## src/rtl/psram_bus_bridge.sv

```systemverilog
// Two-requester front end for the psram64 controller: loader writes and Z80 accesses
// share the single-byte rd/we/ready port; repeat CPU reads can be served from a one-byte cache.
module psram_bus_bridge #(
  parameter int AW       = 23,
  parameter bit CACHE_EN = 1'b1
) (
  input  logic          clk,
  input  logic          reset,
  input  logic          cpu_rd,
  input  logic          cpu_wr,
  input  logic [AW-1:0] cpu_addr,
  input  logic [7:0]    cpu_dout,
  output logic [7:0]    cpu_din,
  output logic          cpu_wait_n,
  input  logic          ioctl_wr,
  input  logic [AW-1:0] ioctl_addr,
  input  logic [7:0]    ioctl_dout,
  output logic          ioctl_wait,
  output logic [AW-1:0] mem_addr,
  output logic [7:0]    mem_din,
  output logic          mem_rd,
  output logic          mem_we,
  input  logic [7:0]    mem_dout,
  input  logic          mem_ready
);

  typedef enum logic [1:0] {WAIT_INIT, IDLE, ISSUE, WAIT_DONE} state_t;

  state_t state_reg, state_next;

  logic          cpu_rd_q_reg, cpu_wr_q_reg;
  logic          cpu_pend_reg, cpu_op_wr_reg;
  logic [AW-1:0] cpu_addr_reg;
  logic [7:0]    cpu_data_reg;
  logic [7:0]    cpu_din_reg;
  logic          cpu_wait_n_reg;
  logic          ld_full_reg;
  logic [AW-1:0] ld_addr_reg;
  logic [7:0]    ld_data_reg;
  logic          op_wr_reg, op_cpu_reg;
  logic [AW-1:0] mem_addr_reg;
  logic [7:0]    mem_din_reg;
  logic          cache_valid_reg;
  logic [AW-1:0] cache_addr_reg;
  logic [7:0]    cache_data_reg;

  logic rd_edge, wr_edge, cpu_edge, cache_hit, ld_accept;
  logic start_ld, start_cpu, done;

  // A new CPU edge is only accepted once the previous one has been fully served.
  assign rd_edge   = cpu_rd & ~cpu_rd_q_reg;
  assign wr_edge   = cpu_wr & ~cpu_wr_q_reg;
  assign cpu_edge  = (rd_edge | wr_edge) & ~cpu_pend_reg;
  assign cache_hit = CACHE_EN && rd_edge && !wr_edge && cache_valid_reg &&
                     (cache_addr_reg == cpu_addr);
  assign ld_accept = ioctl_wr & ~ld_full_reg;

  always_comb begin
    state_next = state_reg;
    start_ld   = 1'b0;
    start_cpu  = 1'b0;
    done       = 1'b0;
    case (state_reg)
      WAIT_INIT: if (mem_ready) state_next = IDLE;
      IDLE: begin
        if (ld_full_reg) begin
          start_ld   = 1'b1;
          state_next = ISSUE;
        end else if (cpu_pend_reg) begin
          start_cpu  = 1'b1;
          state_next = ISSUE;
        end
      end
      ISSUE: if (!mem_ready) state_next = WAIT_DONE;
      WAIT_DONE: begin
        if (mem_ready) begin
          done       = 1'b1;
          state_next = IDLE;
        end
      end
      default: state_next = WAIT_INIT;
    endcase
  end

  always_ff @(posedge clk) begin
    // Edge history keeps tracking through reset so a strobe held across it does not re-fire.
    cpu_rd_q_reg <= cpu_rd;
    cpu_wr_q_reg <= cpu_wr;
    if (reset) begin
      state_reg       <= WAIT_INIT;
      cpu_pend_reg    <= 1'b0;
      cpu_wait_n_reg  <= 1'b1;
      cpu_din_reg     <= 8'h00;
      ld_full_reg     <= 1'b0;
      cache_valid_reg <= 1'b0;
      mem_addr_reg    <= '0;
      mem_din_reg     <= 8'h00;
      op_wr_reg       <= 1'b0;
      op_cpu_reg      <= 1'b0;
    end else begin
      state_reg <= state_next;

      if (cpu_edge) begin
        if (cache_hit) begin
          cpu_din_reg <= cache_data_reg;
        end else begin
          cpu_pend_reg   <= 1'b1;
          cpu_wait_n_reg <= 1'b0;
          cpu_op_wr_reg  <= wr_edge;
          cpu_addr_reg   <= cpu_addr;
          cpu_data_reg   <= cpu_dout;
        end
      end

      if (ld_accept) begin
        ld_full_reg <= 1'b1;
        ld_addr_reg <= ioctl_addr;
        ld_data_reg <= ioctl_dout;
      end

      if (start_ld) begin
        mem_addr_reg <= ld_addr_reg;
        mem_din_reg  <= ld_data_reg;
        op_wr_reg    <= 1'b1;
        op_cpu_reg   <= 1'b0;
        ld_full_reg  <= 1'b0;
        if (ld_addr_reg == cache_addr_reg) cache_valid_reg <= 1'b0;
      end

      if (start_cpu) begin
        mem_addr_reg <= cpu_addr_reg;
        mem_din_reg  <= cpu_data_reg;
        op_wr_reg    <= cpu_op_wr_reg;
        op_cpu_reg   <= 1'b1;
        if (cpu_op_wr_reg && cache_valid_reg && (cache_addr_reg == cpu_addr_reg))
          cache_data_reg <= cpu_data_reg;
      end

      if (done) begin
        if (!op_wr_reg) begin
          cpu_din_reg     <= mem_dout;
          cache_valid_reg <= 1'b1;
          cache_addr_reg  <= mem_addr_reg;
          cache_data_reg  <= mem_dout;
        end
        if (op_cpu_reg) begin
          cpu_pend_reg   <= 1'b0;
          cpu_wait_n_reg <= 1'b1;
        end
      end

      // An accepted loader byte kills a matching entry, including one being filled this cycle.
      if (ld_accept && (((done && !op_wr_reg) ? mem_addr_reg : cache_addr_reg) == ioctl_addr))
        cache_valid_reg <= 1'b0;
    end
  end

  assign mem_rd     = (state_reg == ISSUE) && !op_wr_reg;
  assign mem_we     = (state_reg == ISSUE) && op_wr_reg;
  assign mem_addr   = mem_addr_reg;
  assign mem_din    = mem_din_reg;
  assign cpu_din    = cpu_din_reg;
  assign cpu_wait_n = cpu_wait_n_reg;
  assign ioctl_wait = ld_full_reg;

endmodule

```

## config.mk

```make
export PLATFORM = ihp-sg13g2
export DESIGN_NAME = psram_bus_bridge
export DESIGN_NICKNAME = d
export VERILOG_FILES = /design/src/rtl/psram_bus_bridge.sv
export SDC_FILE = /design/constraint.sdc
export NUM_CORES = 1
export LEC_CHECK = 0
export BUFFER_PORTS_ARGS = -buffer_cell sg13g2_buf_2
export CORE_ASPECT_RATIO = 1.75
export CORE_MARGIN = 17
export CORE_UTILIZATION = 60
export CTS_BUF_LIST = sg13g2_buf_8
export DETAILED_ROUTE_END_ITERATION = 10
export PLACE_DENSITY = 0.81
export SYNTH_ARGS = -nofsm -noshare
export SYNTH_HDL_FRONTEND = slang
export SYNTH_SLANG_ARGS = --single-unit
```

## constraint.sdc

```tcl
create_clock -name clk -period 4.04 [get_ports clk]
set_input_delay 0.606 -clock clk [delete_from_list [all_inputs] [get_ports clk]]
set_output_delay 0.606 -clock clk [all_outputs]
set_load 0.05 [all_outputs]
```

---- Yosys cells after proc, flatten, opt, wreduce, memory -nomap -nowiden ----
Cells that the tools add are included.
Widths: inputs -> output; s select.
operators by class
  bitwise gates (word level) .............. 12
  reduce and logical (&&, ||, !) cells .... 20
  mux-type cells .......................... 41
  equality and inequality tests ........... 10
operators with widths
  operator            number
  $eq 23x23->1        4
  $mux 8              10
  $mux 23             3
  $mux 1              23
  $logic_and 1x1->1   9
  $reduce_and 3->1    3
  $mux 2              4
  $not 1->1           7
  $pmux 2 s3          1
  $reduce_or 2->1     3
  $and 1x1->1         4
  $eq 2x2->1 const B  2
  $ne 3x3->1 const B  1
  $eq 2x1->1 const B  1
  $logic_not 1->1     2
  $logic_not 2->1     1
  $ne 2x1->1 const B  1
  $ne 2x2->1 const B  1
  $reduce_and 2->1    1
  $reduce_bool 2->1   1
  $or 1x1->1          1
word-level totals
  logic and storage cells ................. 102
  output and inout port bits .............. 43
  register bits ........................... 143

---- Longest topological paths before layout ----
Gate-level depths: netlist of run 1.
  word-level depth ........................ 10
  mapped depth ............................ 9

---- Worst setup path before layout of run 1 ----
OpenSTA, ideal clock, no wires.
  path type ............................... input to register
  start ................................... input cpu_rd
  end ..................................... register cpu_din_reg[0] (netlist: cpu_din[0])
  data required time ...................... 3918 ps
  arrival time ............................ 1581 ps
  slack ................................... 2338 ps
  stages .................................. 7
  cell sequence ........................... nor2b_1 nand4_1 nor4_1 nand4_1 o21ai_1 buf_2 mux2_1
between the ends
  cells in the longest elaborated chain, start to end .. 8
RTL lines
  element                          RTL line  source
  start: declaration               9         input logic cpu_rd,
  $and 1x1->1 *                    51        assign rd_edge = cpu_rd & ~cpu_rd_q_reg;
  $logic_and 1x1->1 (3 in series)  54        assign cache_hit = CACHE_EN && rd_edge && !wr_edge && cache_valid_reg &&
  $mux 8                           104       if (cache_hit) begin
  $mux 8 *                         103       if (cpu_edge) begin
  $mux 8                           140       if (!op_wr_reg) begin
  $mux 8 *                         139       if (done) begin
  end signal: assignment           105       cpu_din_reg <= cache_data_reg;
  end signal: assignment           141       cpu_din_reg <= mem_dout;
  end: declaration                 35        logic [7:0] cpu_din_reg;
Every way passes the cells marked *; elsewhere a longest branch is shown, timed or not.
A chain may end at the register's enable or synchronous reset.

---- Final worst setup path of run 1 ----
  start ................................... input cpu_addr[20]
  end ..................................... register cpu_addr_reg[20]
between the ends
  cells in the longest elaborated chain, start to end .. 4
RTL lines
  element                     RTL line  source
  start: declaration          11        input logic [AW-1:0] cpu_addr,
  $eq 23x23->1                55        (cache_addr_reg == cpu_addr);
  $logic_and 1x1->1           54
  $not 1->1 (no line)         --
  $reduce_and 3->1 (no line)  --
  end signal: assignment      110       cpu_addr_reg <= cpu_addr;
  end: declaration            33        logic [AW-1:0] cpu_addr_reg;
Parallel ways exist; a longest one is shown, timed or not.

==> flow_metrics.py, run 1 <==
metrics = {
    "logic_synthesis": {
        "synth.area.mux_share_pct": 15.1,
        "yosysTopAreaCellShare_pct": 49.6,
        "avgSynthCellArea_sq_um": 18.8,
        "synth-compound-area-share_pct": 5.99,
        "synth-simple-area-share_pct": 14.7,
        "synth-seq-cells": 143,
        "synth_top_flop_cell": "dfrbpq_1",
        "ys_top_cells_by_area": "dfrbpq_1 (50%), mux2_1 (15%), xnor2_1 (5.1%)",
        "synthXorXnorAreaFrac_pct": 8.21,
        "syn_area_sq_um": 14100,
        "synth_comb_area_leader": "multiplexers",
        "yosysMostFrequentCell": "dfrbpq_1",
        "yosysSeqAreaShare_pct": 49.6,
        "syn_inst": 751,
        "synth_cell_types": 34,
        "synthTopCellsByCount": "dfrbpq_1 (143), mux2_1 (118), nor2_1 (69)",
        "ys.warnings.count": 1,
        "yosysTopAreaCell": "dfrbpq_1",
    },
    "cells_and_area": {
        "syn_to_final_growth_pct": 20.9,
        "fin_nets": 1121,
        "drive_gt1_share_pct": 16.4,
        "n_antenna_cell": 0,
    },
    "placement": {
        "portBuffers": 118,
        "place_hpwl_mm": 25.0,
        "place.gp.congestion": 0.522,
    },
    "timing": {
        "max_freq_mhz": 437,
        "rsz0062_at_grt": "no",
        "finalCritPeriodShare_pct": 56.6,
        "layout_min_cycle_time_ns": 2.29,
        "hold_viol": 0,
        "fin_worst_skew_ns": 0.00888,
        "tns_ns": 0,
        "final-setup-viol-count": 0,
        "drv_fanout": 1,
        "tightest_slew_ns": 0.578,
        "relSlewSlack_pct": 76.9,
        "slew_viol_final": 0,
    },
    "worst_setup_path": {
        "end_kind": "register",
        "cp_data_required_time_ns": 4.22,
        "r2r_slack_ns": 1.83,
        "worstPathArrival_ns": 2.47,
        "crit_type": "in -> reg",
        "start_kind": "input pin",
        "worst-path-max-fanout": 8,
    },
    "detailed_routing": {
        "vias": 6314,
        "vias_per_cell": 5.97,
        "drcViolationCount": 0,
        "drt_iter0_drc": 609,
        "wl_mm": 31.5,
        "drtAntennaViolNets": 0,
        "drt_pre_antenna_iters": 5,
        "wl_per_cell_microns": 29.8,
    },
    "global_route": {
        "grt_max_degree": 17,
        "grtUsagemetal2_pct": 32.3,
        "grt_overflow": 0,
        "grt_use_metal3_pct": 16.4,
        "grt_pass1_vias": 6382,
        "antenna_found_initial": 0,
        "grt_pass1_wl_mm": 46.9,
        "grtUsagemetal4_pct": 1.54,
        "grt_usage_pct": 12.1,
        "top_usage_layer": "Metal2",
    },
    "clock_network": {
        "postCtsResizedCells": 0,
        "h-tree-depth": 5,
        "cts.clk_slew.worst_paths_ns": 0.03,
        "cts_setup_buffers": 0,
        "worst_skew_pair.late_latency_ns": 0.30,
        "cts_root_buf": "buf_8",
        "cts_made_buffers": 49,
        "cts_tree": "done",
        "cts_buffer_depth": 3,
        "clkSinkCount": 143,
        "ctsHoldBuffers": 0,
    },
    "floorplanning": {
        "die_area_sq_um": 35600,
        "start_util_pct": 61.0,
        "chipWidth_microns": 150,
        "taps": 0,
        "pin_count": 119,
        "core_sq_um": 23200,
        "rows": 53,
        "die_y_microns": 237,
    },
    "flow_run": {
        "maxCapViolCount": 0,
    },
    "power_and_ir_drop": {
        "irDropWorstVdd_mv": 4.23,
        "p_per_area_nw_per_um2": 261,
        "finalPower_w": 0.00446,
        "p_leak_nw": 483,
    },
    "outcome": {
        "violations": "max-fanout violations",
        "outcome": "complete, but fails checks",
    },
    "hold_path": {
        "min_path_type": "reg -> reg",
    },
}
-- cells by family after synthesis --
group / count (synthesis)
buffers and inverters: 95
XOR/XNOR: 80
AND/OR/NAND/NOR: 233
AO/OA/AOI/OAI: 81
flip-flops: 143
other: 1
multiplexers: 118
-- area by class of cell --
| cell class | instances | area (sq um) |
|---|---|---|
| flip-flops and latches | 143 | 7010 |
| multi-input cells | 512 | 6230 |
| fillers | 1043 | 6090 |
| repair buffers | 163 | 1400 |
| clock buffers | 49 | 1160 |
| tie cells | 143 | 1040 |
| inverters | 33 | 180 |
| clock inverters | 15 | 81.6 |
-- through the flow --
stage          setup slack, ns  std cells  hold slack (ns)  util (%)  area, sq um
3_3_place_gp              1.50        994            0.278      68.4        15900
2_1_floorplan             2.34        893            0.264         -        15200
4_1_cts                   1.76       1058            0.287      73.7        17100
3_5_place_dp              1.46        994            0.280      68.4        15900
5_1_grt                   1.68       1058            0.319      73.7        17100
6_report                  1.75       1058            0.292      73.7        17100
-- cells in the final DEF (no fill, tap or decap), types with 36 or more instances in the layout --
cell type / instances
dfrbpq_1: 143
tiehi: 143
buf_2: 119
mux2_1: 118
nor2_1: 69
xnor2_1: 50
buf_8: 49
inv_1: 48
buf_1: 44
nor3_1: 36
-- layer usage --
layer / up-vias / wire, microns / part of all wire, %
Metal5: - / 40 / 0.13
Metal1: 3155 / - / -
Metal2: 2867 / 16800 / 53
Metal4: 8 / 2650 / 8.4
Metal3: 284 / 12000 / 38
-- worst max-delay path, cell delays in order --
cell     delay (ns)
buf_2          0.07
xnor2_1        0.16
nand4_1        0.18
nor4_1         0.14
nand4_1        0.23
and3_1         0.27
buf_1          0.18
buf_1          0.20
buf_1          0.24
mux2_1         0.18
-- worst paths after layout --
path	from	endpoint	cells after the start
worst max-delay path	cpu_addr[20]	cpu_addr_reg[20]	10
worst min-delay path	op_cpu_reg	op_cpu_reg	2
worst max register to register	cache_addr_reg[20]	cpu_addr_reg[20]	9
worst min register to register	op_cpu_reg	op_cpu_reg	2
-- where the power goes --
part	internal [W]	total (W)	switching (W)
sequential	0.00223	0.00241	0.000182
combinational	0.000324	0.000672	0.000348
clock	0.000897	0.00137	0.000471
No activity file was read; power rests on OpenSTA's default activity.
==> inputs of run 2 (changes only) <==
--- a/config.mk
+++ b/config.mk
@@ -8,10 +8,10 @@
 export BUFFER_PORTS_ARGS = -buffer_cell sg13g2_buf_2
 export CORE_ASPECT_RATIO = 1.75
 export CORE_MARGIN = 17
-export CORE_UTILIZATION = 60
+export CORE_UTILIZATION = 59
 export CTS_BUF_LIST = sg13g2_buf_8
 export DETAILED_ROUTE_END_ITERATION = 10
-export PLACE_DENSITY = 0.81
+export PLACE_DENSITY = 0.8
 export SYNTH_ARGS = -nofsm -noshare
 export SYNTH_HDL_FRONTEND = slang
 export SYNTH_SLANG_ARGS = --single-unit
==> constraint.sdc (replaced) <==
create_clock -name clk -period 2.2 [get_ports clk]
set_input_delay 0.33 -clock clk [delete_from_list [all_inputs] [get_ports clk]]
set_output_delay 0.33 -clock clk [all_outputs]
set_load 0.05 [all_outputs]
==> run 2 against run 1 <==
Against the previous run:
- sequential share of layout area decreased by 0.17 points
- final area increased by 0.41%
- global-route usage about the same
- the run still ends with max-fanout violations unresolved
- die area increased by 1.4%
- critical path depth decreased by 3
==> flow_metrics.py, run 2 (synthesis gave the netlist of run 1 again) <==
metrics = {
    "clock_network": {
        "cts_made_buffers": 49,
        "h-tree-depth": 5,
        "cts_buffer_depth": 3,
        "ctsHoldBuffers": 0,
        "cts_setup_buffers": 0,
        "cts_root_buf": "buf_8",
        "clkSinkCount": 143,
        "cts_tree": "done",
        "worst_skew_pair.late_latency_ns": 0.31,
        "postCtsResizedCells": 0,
        "cts.clk_slew.worst_paths_ns": 0.02,
    },
    "hold_path": {
        "min-delay-start": "cpu_wr",
        "min_path_type": "in -> reg",
        "hold_end": "cpu_wr_q_reg",
        "whs_path_depth": 1,
    },
    "floorplanning": {
        "pin_count": 119,
        "chipWidth_microns": 151,
        "taps": 0,
        "die_y_microns": 239,
        "start_util_pct": 60.5,
        "rows": 53,
        "die_area_sq_um": 36100,
        "core_sq_um": 23400,
    },
    "global_route": {
        "grt_overflow": 0,
        "grt_max_degree": 17,
        "antenna_found_initial": 0,
        "grt_pass1_wl_mm": 47.7,
        "grt_usage_pct": 12.1,
        "grt_pass1_vias": 6416,
    },
    "detailed_routing": {
        "vias": 6391,
        "drt_pre_antenna_iters": 5,
        "wl_mm": 32.0,
        "drtAntennaViolNets": 0,
        "drcViolationCount": 0,
        "drt-metal2-wl_mm": 16.8,
        "wl_metal3_mm": 12.2,
        "drt_iter0_drc": 504,
        "dr_wl_metal4_mm": 2.89,
        "vias_per_cell": 6.00,
        "wl_per_cell_microns": 30.0,
    },
    "timing": {
        "hold_viol": 0,
        "finalCritPeriodShare_pct": 84.3,
        "tns_ns": 0,
        "rsz0062_at_grt": "no",
        "layout_min_cycle_time_ns": 1.85,
        "relSlewSlack_pct": 80.3,
        "slew_viol_final": 0,
        "max_freq_mhz": 540,
        "drv_fanout": 1,
        "tightest_slew_ns": 0.493,
        "final-setup-viol-count": 0,
        "fin_worst_skew_ns": 0.0129,
    },
    "cells_and_area": {
        "n_antenna_cell": 0,
        "nFillCells": 1071,
        "drive_gt1_share_pct": 16.6,
        "syn_to_final_growth_pct": 21.4,
        "fin_nets": 1129,
        "postLayoutCoreUtil_pct": 73.4,
        "final_cell_mix": "dfrbpq_1 (143), tiehi (143), buf_2 (122)",
    },
    "placement": {
        "place_hpwl_mm": 25.6,
        "place.gp.congestion": 0.519,
        "portBuffers": 118,
    },
    "outcome": {
        "violations": "max-fanout violations",
        "outcome": "complete, but fails checks",
    },
    "worst_setup_path": {
        "reg2reg_depth": 7,
        "end_kind": "register",
        "r2r_start": "cache_addr_reg[20]",
        "worst-path-max-fanout": 8,
        "r2r_slack_ns": 0.35,
        "crit_type": "reg -> reg",
        "critPathLaunch": "cache_addr_reg[20]",
        "r2r-end": "cpu_addr_reg[14]",
        "start_kind": "register",
        "cp_data_required_time_ns": 2.38,
        "worstPathArrival_ns": 2.04,
    },
    "power_and_ir_drop": {
        "p_per_area_nw_per_um2": 476,
        "irDropWorstVdd_mv": 8.92,
        "p_leak_nw": 489,
    },
    "flow_run": {
        "maxCapViolCount": 0,
    },
}
-- run 2: worst max path at each step --
stage | slack, ns | to | cells past startpoint
after CTS | 0.39 | cpu_addr_reg[14] | 7
after global routing | 0.19 | cpu_addr_reg[9] | 7
after detailed placement | 0.25 | cpu_addr_reg[21] | 8
after global placement | 0.29 | cpu_addr_reg[21] | 8
final | 0.35 | cpu_addr_reg[14] | 7
after floorplan | 0.77 | cpu_din[0] | 7
-- run 2: stage by stage --
stage	hold slack [ns]	instance area [sq um]	power [W]	setup WS [ns]	cells
finish	0.132	17200	0.00817	0.346	1066
global route	0.115	17200	0.00844	0.194	1066
global placement	0.275	15900	0.00564	0.292	1002
CTS	0.117	17200	0.00816	0.390	1066
floorplan	0.264	15200	0.00532	0.774	893
detailed placement	0.297	15900	0.00567	0.248	1002
-- run 2: worst max-delay path: stages, from the launching register on --
cell	delay, ns
dfrbpq_1	0.26
xnor2_1	0.20
nand4_1	0.16
nor4_1	0.15
nand4_1	0.25
and3_1	0.28
buf_1	0.25
mux2_1	0.18
-- run 2: final cells by class --
type	count	area (sq um)	area share, %
Tie cell	143	1040	6.05
Timing Repair Buffer	171	1470	8.57
Inverter	33	180	1.05
Clock inverter	15	81.6	0.476
Sequential cell	143	7010	40.8
Clock buffer	49	1160	6.74
Multi-Input combinational cell	512	6230	36.3
-- run 2: power by group --
part	total [W]	switching (W)	internal [W]
sequential	0.00444	0.000335	0.00410
clock	0.00250	0.000850	0.00165
combinational	0.00124	0.000644	0.000598
-- run 2: per-layer routing --
metal / GRT usage [%] / share of wire [%]
Metal4: 1.45 / 9.0
Metal5: 0 / 0.20
Metal3: 16.6 / 38
Metal2: 31.7 / 53
==> inputs of run 3 (changes only) <==
==> constraint.sdc (replaced) <==
create_clock -name clk -period 1.8 [get_ports clk]
set_input_delay 0.27 -clock clk [delete_from_list [all_inputs] [get_ports clk]]
set_output_delay 0.27 -clock clk [all_outputs]
set_load 0.05 [all_outputs]
==> run 3 against run 2 <==
Against the previous run:
- sequential power up 21%
- highest routed layer unchanged
- worst setup slack worse by 0.24 ns
- core utilization up 0.72 points
- cell count up 1.3%
- the run still ends with max-fanout violations unresolved
- critical path type unchanged
- sequential share of layout area down 0.40 points
- largest power group unchanged
- critical endpoint is now cache_data_reg[1]
==> flow_metrics.py, run 3 (synthesis gave the netlist of run 1 again) <==
metrics = {
    "floorplanning": {
        "rows": 53,
        "taps": 0,
        "chipWidth_microns": 151,
        "die_area_sq_um": 36100,
        "die_y_microns": 239,
        "core_sq_um": 23400,
        "start_util_pct": 60.5,
        "pin_count": 119,
    },
    "clock_network": {
        "cts_tree": "done",
        "cts.clk_slew.worst_paths_ns": 0.03,
        "worst_skew_pair.late_latency_ns": 0.30,
        "cts_buffer_depth": 3,
        "cts_root_buf": "buf_8",
        "ctsHoldBuffers": 0,
        "cts_made_buffers": 49,
        "h-tree-depth": 5,
        "clkSinkCount": 143,
    },
    "outcome": {
        "outcome": "complete, but fails checks",
        "violations": "max-fanout violations",
    },
    "power_and_ir_drop": {
        "irDropWorstVdd_mv": 10.7,
        "p_leak_nw": 482,
        "p_per_area_nw_per_um2": 579,
    },
    "detailed_routing": {
        "vias_per_cell": 5.89,
        "dr_wl_metal4_mm": 2.57,
        "wl_metal3_mm": 12.1,
        "wl_per_cell_microns": 29.6,
        "drt_pre_antenna_iters": 5,
        "drt-metal2-wl_mm": 17.3,
        "vias": 6356,
        "wl_mm": 31.9,
        "drtAntennaViolNets": 0,
        "drcViolationCount": 0,
        "drt_iter0_drc": 546,
    },
    "cells_and_area": {
        "nFillCells": 1049,
        "drive_gt1_share_pct": 17.6,
        "final_cell_mix": "dfrbpq_1 (143), tiehi (143), buf_2 (129)",
        "syn_to_final_growth_pct": 22.6,
        "n_antenna_cell": 0,
        "regArea_sq_um": 7010,
        "fin_nets": 1143,
        "multiInputGateArea_sq_um": 6230,
        "fin_area_sq_um": 17300,
    },
    "worst_setup_path": {
        "start_kind": "register",
        "crit_type": "reg -> reg",
        "worstPathArrival_ns": 1.87,
        "end_kind": "register",
        "cp_data_required_time_ns": 1.98,
        "worst-path-max-fanout": 8,
    },
    "global_route": {
        "grtUsagemetal2_pct": 31.8,
        "grt_overflow": 0,
        "grt_use_metal3_pct": 16.0,
        "grt_max_degree": 17,
        "antenna_found_initial": 0,
        "grt_usage_pct": 11.9,
        "grt_pass1_wl_mm": 46.8,
        "top_usage_layer": "Metal2",
        "grtUsagemetal4_pct": 1.08,
        "grt_pass1_vias": 6287,
    },
    "timing": {
        "slew_viol_final": 0,
        "layout_min_cycle_time_ns": 1.69,
        "relSlewSlack_pct": 80.2,
        "hold_viol": 0,
        "tightest_slew_ns": 0.495,
        "tns_ns": 0,
        "max_freq_mhz": 592,
        "fin_worst_skew_ns": 0.00802,
        "drv_fanout": 1,
        "rsz0062_at_grt": "no",
        "final-setup-viol-count": 0,
        "finalCritPeriodShare_pct": 93.8,
    },
    "placement": {
        "place.gp.congestion": 0.530,
        "portBuffers": 118,
        "placed_cell_area_sq_um": 16100,
        "place_hpwl_mm": 25.7,
    },
    "hold_path": {
        "min_path_type": "in -> reg",
    },
    "flow_run": {
        "maxCapViolCount": 0,
    },
}
## run 3: cell types whose count changed in the layout (fill, tap and decap cells not counted), sizes merged
cell,delta
buf,+14
## run 3: worst paths after layout
| check | startpoint | to | slack [ns] | depth (start not counted) |
|---|---|---|---|---|
| max | cache_addr_reg[7] | cache_data_reg[1] | 0.11 | 8 |
| min | cpu_wr | cpu_wr_q_reg | 0.07 | 1 |
| max reg2reg | cache_addr_reg[7] | cache_data_reg[1] | 0.11 | 8 |
| min reg2reg | op_cpu_reg | op_cpu_reg | 0.29 | 2 |
## run 3: per-layer routing
layer,part of all wire (%),up-vias
Metal1,-,3204
Metal2,54,2847
Metal3,38,303
Metal4,8.0,2
Metal5,0.0031,-
## run 3: timing repair
item	in CTS	in global routing
setup endpoints to repair	0	12
setup buffers	0	0
gates resized for setup	0	1
## run 3: layout make-up
type / count / share of cell area, %
repair buffers: 185 / 9.46
flip-flops and latches: 143 / 40.4
tie cells: 143 / 5.99
multi-input cells: 512 / 35.9
inverters: 33 / 1.04
clock inverters: 15 / 0.471
clock buffers: 49 / 6.67
## run 3: worst max-delay path, cell delays in order (launching register included)
cell,delay [ns]
dfrbpq_1,0.19
buf_1,0.15
xnor2_1,0.13
nand4_1,0.31
nor3_2,0.18
buf_1,0.22
nand4_1,0.18
a21oi_1,0.12
a21o_1,0.09
## run 3: power breakdown
| group | internal (W) | switching, W |
|---|---|---|
| Clock | 0.00201 | 0.00107 |
| Sequential | 0.00501 | 0.000377 |
| Combinational | 0.000751 | 0.000814 |
## run 3: through the flow
step           power [W]  cells  hold slack (ns)  utilization [%]  setup WS, ns
3_3_place_gp     0.00693   1016            0.278             68.9        0.0229
5_1_grt           0.0104   1080           0.0511             74.2        0.0382
4_1_cts           0.0100   1080           0.0603             74.2         0.111
3_5_place_dp     0.00696   1016            0.287             68.9       0.00479
6_report          0.0100   1080           0.0703             74.2         0.111
2_1_floorplan    0.00650    893            0.264                -         0.434
